==> config.mk <==
export PLATFORM = asap7
export DESIGN_NAME = ra_shadow_stack
export DESIGN_NICKNAME = d
export VERILOG_FILES = /design/src/rtl/ra_shadow_stack_pkg.sv /design/src/rtl/ra_shadow_stack.sv
export SDC_FILE = /design/constraint.sdc
export NUM_CORES = 1
export LEC_CHECK = 0
export ABC_AREA = 1
export BUFFER_PORTS_ARGS = -buffer_cell BUFx2_ASAP7_75t_R
export CAP_MARGIN = 20
export CORE_MARGIN = 2
export CORE_UTILIZATION = 41
export CORNER = TC
export CTS_BUF_LIST = BUFx16f_ASAP7_75t_R
export CTS_CLUSTER_SIZE = 30
export DETAILED_ROUTE_END_ITERATION = 8
export GPL_TIMING_DRIVEN = 0
export PLACE_DENSITY = 0.61
export SKIP_CTS_REPAIR_TIMING = 1
export SYNTH_ARGS = -nofsm -noshare
export SYNTH_HDL_FRONTEND = slang
export SYNTH_SLANG_ARGS = --single-unit
==> constraint.sdc <==
# times in ps, capacitances in fF
create_clock -name clk_i -period 491 [get_ports clk_i]
set_clock_uncertainty 10 [all_clocks]
set_input_delay 24.55 -clock clk_i [delete_from_list [all_inputs] [get_ports clk_i]]
set_output_delay 24.55 -clock clk_i [all_outputs]
set_load 0.5 [all_outputs]
==> src/rtl/ra_shadow_stack_pkg.sv <==
// Shared definitions for the return-address shadow stack: ISA widths, the link
// key, FSM states and the link-word decoder used alongside the branch-unit encoder.
package riscv;
  localparam int unsigned VLEN = 32;
endpackage

package ariane_pkg;
  localparam logic [30:0] RA_KEY_DEFAULT = 31'h73fa06c2;

  typedef enum logic [1:0] {
    IDLE  = 2'd0,
    RUN   = 2'd1,
    ALARM = 2'd2
  } ra_state_e;

  // Inverse of the branch-unit encoding; bit 31 of the link word is always 0
  // on the wire, so the decoded address always has bit 31 set.
  function automatic logic [riscv::VLEN-1:0] ra_decode(input logic [riscv::VLEN-1:0] word,
                                                        input logic [30:0] key);
    logic [riscv::VLEN-1:0] addr;
    addr = word ^ {1'b0, key};
    addr[riscv::VLEN-1] = 1'b1;
    return addr;
  endfunction
endpackage

==> src/rtl/ra_shadow_stack.sv <==
// Return-address shadow stack: stores decoded link addresses on calls and checks
// resolved return targets against them, raising a sticky alarm on a mismatch.
module ra_shadow_stack
  import ariane_pkg::*;
#(
  parameter int unsigned DEPTH  = 16,
  parameter logic [30:0] RA_KEY = RA_KEY_DEFAULT
) (
  input  logic                      clk_i,
  input  logic                      rst_i,
  input  logic                      en_i,
  input  logic                      flush_i,
  input  logic                      push_valid_i,
  input  logic [riscv::VLEN-1:0]    push_data_i,
  input  logic                      pop_valid_i,
  input  logic [riscv::VLEN-1:0]    pop_target_i,
  output logic                      mismatch_o,
  output logic                      crash_o,
  output logic [riscv::VLEN-1:0]    top_o,
  output logic [$clog2(DEPTH):0]    depth_o,
  output logic                      empty_o,
  output logic                      full_o,
  output logic [7:0]                lost_o,
  output logic                      underflow_o
);
  localparam int unsigned AW = $clog2(DEPTH);
  localparam int unsigned DW = AW + 1;

  ra_state_e             state_reg, state_next;
  logic [riscv::VLEN-1:0] mem [DEPTH];
  logic [AW-1:0]         tp_reg, tp_next;
  logic [DW-1:0]         depth_reg, depth_next;
  logic [7:0]            lost_reg, lost_next;
  logic                  underflow_reg, underflow_next;
  logic                  mismatch_reg;

  logic                  run_act, do_push, do_pop, has_entry, is_full;
  logic                  checked_pop, pop_mismatch, mem_we;
  logic [AW-1:0]         top_idx, wr_idx;
  logic [riscv::VLEN-1:0] top_entry;

  assign run_act      = (state_reg == RUN) && en_i && !flush_i;
  assign do_push      = run_act && push_valid_i;
  assign do_pop       = run_act && pop_valid_i;
  assign has_entry    = (depth_reg != '0);
  assign is_full      = (depth_reg == DW'(DEPTH));
  assign top_idx      = tp_reg - 1'b1;
  assign top_entry    = mem[top_idx];
  assign checked_pop  = do_pop && has_entry;
  assign pop_mismatch = checked_pop && (pop_target_i != top_entry);
  // A tail call reuses the slot the pop just freed.
  assign wr_idx       = checked_pop ? top_idx : tp_reg;
  assign mem_we       = do_push && !rst_i;

  always_ff @(posedge clk_i) begin
    if (mem_we) begin
      mem[wr_idx] <= ra_decode(push_data_i, RA_KEY);
    end
  end

  always_comb begin
    tp_next        = tp_reg;
    depth_next     = depth_reg;
    lost_next      = lost_reg;
    underflow_next = underflow_reg;
    if (flush_i) begin
      tp_next        = '0;
      depth_next     = '0;
      lost_next      = '0;
      underflow_next = 1'b0;
    end else begin
      if (do_pop && !has_entry) begin
        if (lost_reg != 8'd0) lost_next = lost_reg - 8'd1;
        else                  underflow_next = 1'b1;
      end
      if (do_push && !checked_pop) begin
        tp_next = tp_reg + 1'b1;
        if (is_full) begin
          // Oldest entry sits at tp_reg when full, so it is overwritten.
          if (lost_reg != 8'hff) lost_next = lost_reg + 8'd1;
        end else begin
          depth_next = depth_reg + 1'b1;
        end
      end else if (checked_pop && !do_push) begin
        tp_next    = top_idx;
        depth_next = depth_reg - 1'b1;
      end
    end
  end

  always_comb begin
    state_next = state_reg;
    if (!en_i) begin
      state_next = IDLE;
    end else begin
      case (state_reg)
        IDLE:    state_next = RUN;
        RUN:     if (pop_mismatch) state_next = ALARM;
        ALARM:   if (flush_i) state_next = IDLE;
        default: state_next = IDLE;
      endcase
    end
  end

  always_ff @(posedge clk_i) begin
    if (rst_i) begin
      state_reg     <= IDLE;
      tp_reg        <= '0;
      depth_reg     <= '0;
      lost_reg      <= '0;
      underflow_reg <= 1'b0;
      mismatch_reg  <= 1'b0;
    end else begin
      state_reg     <= state_next;
      tp_reg        <= tp_next;
      depth_reg     <= depth_next;
      lost_reg      <= lost_next;
      underflow_reg <= underflow_next;
      mismatch_reg  <= pop_mismatch;
    end
  end

  assign mismatch_o  = mismatch_reg;
  assign crash_o     = (state_reg == ALARM);
  assign top_o       = has_entry ? top_entry : '0;
  assign depth_o     = depth_reg;
  assign empty_o     = !has_entry;
  assign full_o      = is_full;
  assign lost_o      = lost_reg;
  assign underflow_o = underflow_reg;
endmodule

### Yosys cells after proc, flatten, opt, wreduce, memory -nomap -nowiden

Memory sizes are Yosys's and may differ from the RTL's.
Index checks and enable logic that the tools add are counted.
W data, S select, Z words.

| operators by class | value |
|---|---|
| reduce and logical (&&, ||, !) cells | 24 |
| bitwise logic cells | 3 |
| add/subtract/negate cells | 6 |
| mux-type cells | 17 |
| equality and inequality tests | 8 |

Operators with widths:

| operator | count |
|---|---|
| $mux W8 | 5 |
| $mux W32 | 1 |
| $ne A32 B32 Y1 | 1 |
| $not A16 Y16 | 1 |
| $mux W5 | 3 |
| $mux W4 | 3 |
| $logic_and A1 B1 Y1 | 10 |
| $add A8 B1 Y8 const B | 1 |
| $ne A8 B8 Y1 const B | 1 |
| $reduce_bool A8 Y1 | 1 |
| $sub A8 B1 Y8 const B | 1 |
| $ne A2 B2 Y1 const B | 3 |
| $pmux W2 S3 | 1 |
| $reduce_and A2 Y1 | 3 |
| $add A5 B1 Y5 const B | 1 |
| $eq A5 B5 Y1 const B | 1 |
| $logic_not A1 Y1 | 5 |
| $reduce_bool A5 Y1 | 1 |
| $sub A5 B1 Y5 const B | 1 |
| $add A4 B1 Y4 const B | 1 |
| $mux W2 | 2 |
| $reduce_or A2 Y1 | 2 |
| $sub A4 B1 Y4 const B | 1 |
| $eq A2 B1 Y1 const B | 1 |
| other kinds (5) | 7 |

| word-level totals | value |
|---|---|
| output and inout bits | 50 |
| word-level logic and storage cells | 65 |
| bits in writable memories | 496 |
| flip-flop bits (word level) | 21 |
| memories | 1 |
| input port bits | 70 |

Memory list:

| name | depth | width | read ports | clocked after Yosys merged registers in | write ports | line | text |
|---|---|---|---|---|---|---|---|
| mem | 16 | 31 | 1 | 0 | 1 | ra_shadow_stack.sv:30 | `logic [riscv::VLEN-1:0] mem [DEPTH];` |

### Longest topological paths before layout

Gate-level depths: netlist of run 1.

| depth | value |
|---|---|
| depth in word-level cells | 9 |
| depth in mapped cells | 17 |
| gate-level depth less buffers | 15 |

### Worst setup path after synthesis of run 1

No wires, ideal clock.

| timing path | value |
|---|---|
| path kind | register to register |
| start | reg tp_reg[0] |
| end | reg state_reg[0] |
| path slack | 77.2 ps |
| cell stages (with the launch flop) | 17 |
| path buffers | 3 |
| data arrival time | 386.2 ps |
| setup time | 17.6 ps |
| period minus slack after synthesis | 413.8 ps |
| data required time | 463.4 ps |
| cells stage by stage | DFFHQNx1 -> BUFx3 -> INVx5 -> NAND2x2 -> BUFx2 -> BUFx2 -> OAI22x1 -> OAI21x1 -> AOI21x1 -> OAI21x1 -> NAND2x1 -> NOR2x1 -> NAND2x1 -> NOR2x1 -> NAND2x1 -> OAI21x1 -> AND2x2 |

| between the ends | value |
|---|---|
| cells in the longest elaborated chain, start to end | 6 |

RTL lines:

| item | line | text |
|---|---|---|
| start, declared | ra_shadow_stack.sv:31 | `logic [AW-1:0] tp_reg, tp_next;` |
| start signal, assigned | ra_shadow_stack.sv:115 | `tp_reg <= tp_next;` |
| $sub A4 B1 Y4 | ra_shadow_stack.sv:47 | `assign top_idx = tp_reg - 1'b1;` |
| $mem_v2 Z16 W31 | n/a |  |
| $ne A32 B32 Y1 | ra_shadow_stack.sv:50 | `assign pop_mismatch = checked_pop && (pop_target_i != top_entry);` |
| $logic_and A1 B1 Y1 | ra_shadow_stack.sv:50 |  |
| $ne A2 B2 Y1 (no line) | n/a |  |
| $reduce_and A2 Y1 (no line) | n/a |  |
| end signal, assigned | ra_shadow_stack.sv:114 | `state_reg <= state_next;` |
| end, declared | ra_shadow_stack.sv:29 | `ra_state_e state_reg, state_next;` |

No other way between the ends.
A chain may end at the register's enable or synchronous reset.

### Worst setup path in the final report of run 1

| timing path | value |
|---|---|
| start | reg tp_reg[1] |
| end | reg state_reg[0] |

Same word-level chain as after synthesis.

==> flow_summary.ini, run 1 <==
[sta]
fin_crit_sh_pct = 102
max_freq_ghz = 1.99
layout_min_cycle_time_ps = 502
finalHoldViolCount = 0
max_slew_margin_pct = 63.4
slew_viol_final = 0
setup_ws_ps = -11.0
tightest_slew_ps = 117
setup_violations = 1
rsz0062_at_grt = true

[final_layout]
final_cell_mix = 738 x NOR2x1, 517 x DFFHQNx1, 415 x AO21x1
diodes = 0
final_util_pct = 45.4
syn_to_final_growth_pct = 9.46
seqCellArea_um2 = 151
nets = 3944
layout-drive-gt1-share_pct = 19.1
layout_commonest_cell = NOR2x1
fill_cells = 5671
multiInputGateArea_um2 = 255
regMostFlops = mem
fin_area_um2 = 487
largest_reg_flops = 496

[outcome]
run_status = finished with violations
violations = setup timing

[drt]
drt_iter0_markers = 625
viasPerCell = 8.56
drt-total-wl_um = 16600
firstDrtPassIters = 4
drc = 0
vias = 35900
ant_nets = 0
routedWlPerCell_um = 3.96

[placement]
gp_congestion = 0.678
placed_cell_area_um2 = 463
portBuffers = 118
dp_hpwl_um = 12100

[pwr]
power.leakage_nw = 509
p_clk_share_pct = 39.1
seqPwrFrac_pct = 51.8
p_sw_mw = 0.645
switching_share_pct = 25.9
p_comb_share_pct = 9.0
p_total_mw = 2.49
p_int_mw = 1.84
ir_drop_mv = 4.21
p_per_area_nw_per_um2 = 5100

[cts]
cts_tree = built
cts_buffers = 30
clock_latency_ps = 92
cts_sinks = 517
cts.clk_slew.worst_paths_ps = 20
cts_root_buf = BUFx16f
cts_buffer_depth = 3
cts_max_level = 1

[critical_path]
cp.arrival_ps = 563
cpMaxStageDelayCell = DFFHQNx1
r2r_setup_slack_ps = -11
required_ps = 552
crit_chain = BUFx4f, NAND2x2, NOR2x1, XOR2x2, BUFx3, BUFx6f, OAI21x1, NAND3x1, NAND2x1, NOR2x1, NAND2x1, NOR2x1, NAND2x1, OAI21x1, AND2x2
cp_num_buf_inv = 3
critPathMaxStageDelay_ps = 52
endpoint_kind = flop
start_kind = flop
cp_max_fo = 10
critical_path_class = flop to flop
critPathTopFamily = simple AND/OR/NAND/NOR gates

[synth]
yosysWarnings = 1
synth_comb_area_leader = compound AO/OA/AOI/OAI gates
yosysSeqAreaShare_pct = 33.9
synth.net_count = 3691
netlist_area_um2 = 445
synthAdderAreaFrac_pct = 0.0917
ys.flop_type = DFFHQNx1
async_flop_share_pct = 0
synth_area_leaders = DFFHQNx1 34%, NOR2x1 15%, AO21x1 8.2%
yosysTopAreaCell = DFFHQNx1
syn_inst = 3619
synth_xor_area_share_pct = 0.324
synth.avg_cell_area_um2 = 0.123
synth_top_area_share_pct = 33.9
synth-seq-cells = 517
yosys.area_share.simple_pct = 28.1
synth-compound-area-share_pct = 28.8
synth_cell_type_count = 34

[die]
die_h_um = 37.0
die-width_um = 37.0
die-area_um2 = 1370
rows = 121
core_area_um2 = 1070
io_pins = 120
initial_utilization_pct = 41.4

[global_route]
grt_first_pass_wirelength_um = 21600
grt_overflow = 0
track_usage_pct = 13.8
grt_pass1_vias = 28100
grt_max_degree = 23

[flow_run]
cap_violations = 0

[min_path]
hold_class = input port to flop
[stage by stage]
step	setup WS, ps	cells	setup TNS (ps)	hold WS (ps)
floorplan	77.2	3619	0	11.9
global placement	-64.8	4040	-143	33.7
detailed placement	-61.7	4040	-134	33.6
CTS	-71.1	4096	-1831	-66.6
global route	-9.47	4199	-25.2	0.144
finish	-11.0	4199	-11.0	0.764
[metal layers]
layer,wire length [um],track usage (%)
M7,14,0
M3,7400,26.4
M5,577,3.14
M2,6110,32.4
M6,19,0
M4,2510,5.72
[power by group through the flow]
stage	combinational (mW)	clock, mW	sequential (mW)
finish	0.225	0.974	1.29
global route	0.230	0.999	1.29
CTS	0.204	0.965	1.29
detailed placement	0.203	0	1.33
global placement	0.203	0	1.33
floorplan	0.141	0	1.33
[worst min-delay path, cell delays in order]
cell	delay, ps
BUFx2	13
BUFx2	16
BUFx2	19
INVx1	15
AO21x1	24
[cell families after synthesis]
logic type / Yosys count
fa+ha+maj: 2
buf+inv: 667
xor+xnor: 9
flops: 517
compound gates: 1170
simple gates: 1254
[synthesized netlist by cell type, types with 95 or more instances]
library cell  number
BUFx2            195
OA21x2           134
AO21x1           415
NOR2x1           739
AOI21x1          191
DFFHQNx1         517
AOI22x1           95
OAI21x1          226
NOR3x1           155
OAI22x1          108
NAND2x1          251
INVx1            383
[area by class of cell]
| class | instances | share of cell area, % |
|---|---|---|
| multi-input cells | 2436 | 52.4 |
| flip-flops and latches | 517 | 30.9 |
| plain buffers | 275 | 5.40 |
| inverters | 392 | 3.61 |
| repair buffers | 220 | 3.33 |
| clock buffers | 34 | 2.24 |
| well taps | 303 | 1.81 |
| clock inverters | 22 | 0.284 |
[worst paths after layout]
kind                                                from                   endpoint  depth (start not counted)
worst max-delay path              tp_reg[1]$_SDFFE_PP0P_  state_reg[0]$_SDFFE_PP0P_                         15
worst min-delay path                     push_data_i[25]       mem[1][25]$_DFFE_PP_                          5
worst max register to register    tp_reg[1]$_SDFFE_PP0P_  state_reg[0]$_SDFFE_PP0P_                         15
worst min register to register  underflow_o$_SDFFE_PP0P_   underflow_o$_SDFFE_PP0P_                          2
(Power assumes the default switching activity.)
==> run 2: changes to the inputs <==
Settings changed: HOLD_SLACK_MARGIN set to 5.0.
==> run 2 against run 1 <==
The flow still finishes with violations (setup timing). First-iteration DRC count up 8.0%. Die area unchanged. Global-route usage stayed put. Count of clock-buffer cells in the layout is the same. Cell count increased by 0.33%. Hold slack improved by 3.8 ps. Sequential cell count stayed put. Combinational power about the same. Maximum frequency shrank 0.43%. Wire length is essentially flat. Critical path type unchanged.
==> flow_summary.ini, run 2 (same netlist as run 1, synthesis figures left out) <==
[outcome]
run_status = finished with violations
violations = setup timing

[cts]
cts_max_level = 1
cts_buffer_depth = 3
cts_buffers = 30
cts_tree = built
cts_sinks = 517
cts_root_buf = BUFx16f
clock_latency_ps = 93
cts.clk_slew.worst_paths_ps = 27

[sta]
fin_crit_sh_pct = 103
rsz0062_at_grt = true
finalHoldViolCount = 0
setup_violations = 5
max_slew_margin_pct = 63.0
setup_ws_ps = -13.2
slew_viol_final = 0
layout_min_cycle_time_ps = 504
max_freq_ghz = 1.98
tightest_slew_ps = 119

[pwr]
power.leakage_nw = 510
p_per_area_nw_per_um2 = 5100
ir_drop_mv = 4.23
p_total_mw = 2.49

[final_layout]
syn_to_final_growth_pct = 9.69
diodes = 0
stdcell_count = 4213
final_cell_mix = 738 x NOR2x1, 517 x DFFHQNx1, 415 x AO21x1
fin_area_um2 = 488
nets = 3958
largest_reg_flops = 496
regMostFlops = mem
layout_commonest_cell = NOR2x1
layout-drive-gt1-share_pct = 19.4

[die]
die-area_um2 = 1370
initial_utilization_pct = 41.4
core_area_um2 = 1070
die-width_um = 37.0
rows = 121
die_h_um = 37.0
io_pins = 120

[drt]
ant_nets = 0
drt_iter0_markers = 675
wl_m3_um = 7420
wl_m2_um = 6140
viasPerCell = 8.57
wl_m4_um = 2470
routedWlPerCell_um = 3.95
drt-total-wl_um = 16600
firstDrtPassIters = 4
vias = 36100
drc = 0

[placement]
gp_congestion = 0.678
portBuffers = 118
dp_hpwl_um = 12100
placed_cell_area_um2 = 463
place_inst = 4040

[global_route]
grt_max_degree = 23
m4_usage_pct = 5.72
grt_use_m3_pct = 26.4
busiest_layer = M2
grt.m2_usage_pct = 32.4
track_usage_pct = 13.8
grt_overflow = 0
grt_first_pass_wirelength_um = 21600
grt_pass1_vias = 28100

[critical_path]
cp_max_fo = 10
critPathMaxStageDelay_ps = 52
critPathTopFamily = simple AND/OR/NAND/NOR gates
crit_chain = BUFx4f, NAND2x2, NOR2x1, XOR2x2, BUFx3, BUFx6f, OAI21x1, NAND3x1, NAND2x1, NOR2x1, NAND2x1, NOR2x1, NAND2x1, OAI21x1, AND2x2
cp_num_buf_inv = 3
critical_path_class = flop to flop
start_kind = flop
cp.arrival_ps = 565
required_ps = 551
endpoint_kind = flop
cpMaxStageDelayCell = DFFHQNx1

[min_path]
hold_class = input port to flop

[flow_run]
cap_violations = 0
-- run 2: routing by layer --
layer  up-vias  share of wire, %
M5          20               3.4
M1       12300                 -
M6           6              0.10
M4         380                15
M7           -             0.072
M3        3199                45
M2       20200                37
-- run 2: metrics by stage --
step / setup WS, ps / hold slack, ps / utilization (%) / setup TNS, ps
after global placement: -64.8 / 33.7 / 43.1 / -143
after CTS: -71.1 / -66.6 / 44.2 / -1831
final: -13.2 / 4.61 / 45.5 / -20.4
after global routing: -9.47 / 5.66 / 45.5 / -25.2
after floorplan: 77.2 / 11.9 / - / 0
after detailed placement: -61.7 / 33.6 / 43.1 / -134
-- run 2: layout make-up --
class	instances	area, um2
inverters	392	17.6
multi-input cells	2436	255
repair buffers	234	17.2
fillers	5662	586
plain buffers	275	26.3
clock buffers	34	10.9
clock inverters	22	1.39
flip-flops and latches	517	151
well taps	303	8.84
-- run 2: power breakdown --
group / total (mW) / switching, mW / leakage (nW) / internal (mW)
clock: 0.974 / 0.486 / 18.7 / 0.488
sequential: 1.29 / 0.0203 / 110 / 1.27
combinational: 0.226 / 0.140 / 381 / 0.0864
-- run 2: worst paths after layout --
path | start | endpoint | slack (ps) | cells past startpoint
worst min-delay path | push_data_i[16] | mem[10][16]$_DFFE_PP_ | 5 | 4
worst max register to register | tp_reg[1]$_SDFFE_PP0P_ | state_reg[0]$_SDFFE_PP0P_ | -13 | 15
worst max-delay path | tp_reg[1]$_SDFFE_PP0P_ | state_reg[0]$_SDFFE_PP0P_ | -13 | 15
worst min register to register | underflow_o$_SDFFE_PP0P_ | underflow_o$_SDFFE_PP0P_ | 57 | 2
-- run 2: worst min-delay path, stage by stage --
cell	delay [ps]
BUFx2	15
BUFx2	22
BUFx2	33
AO21x1	28
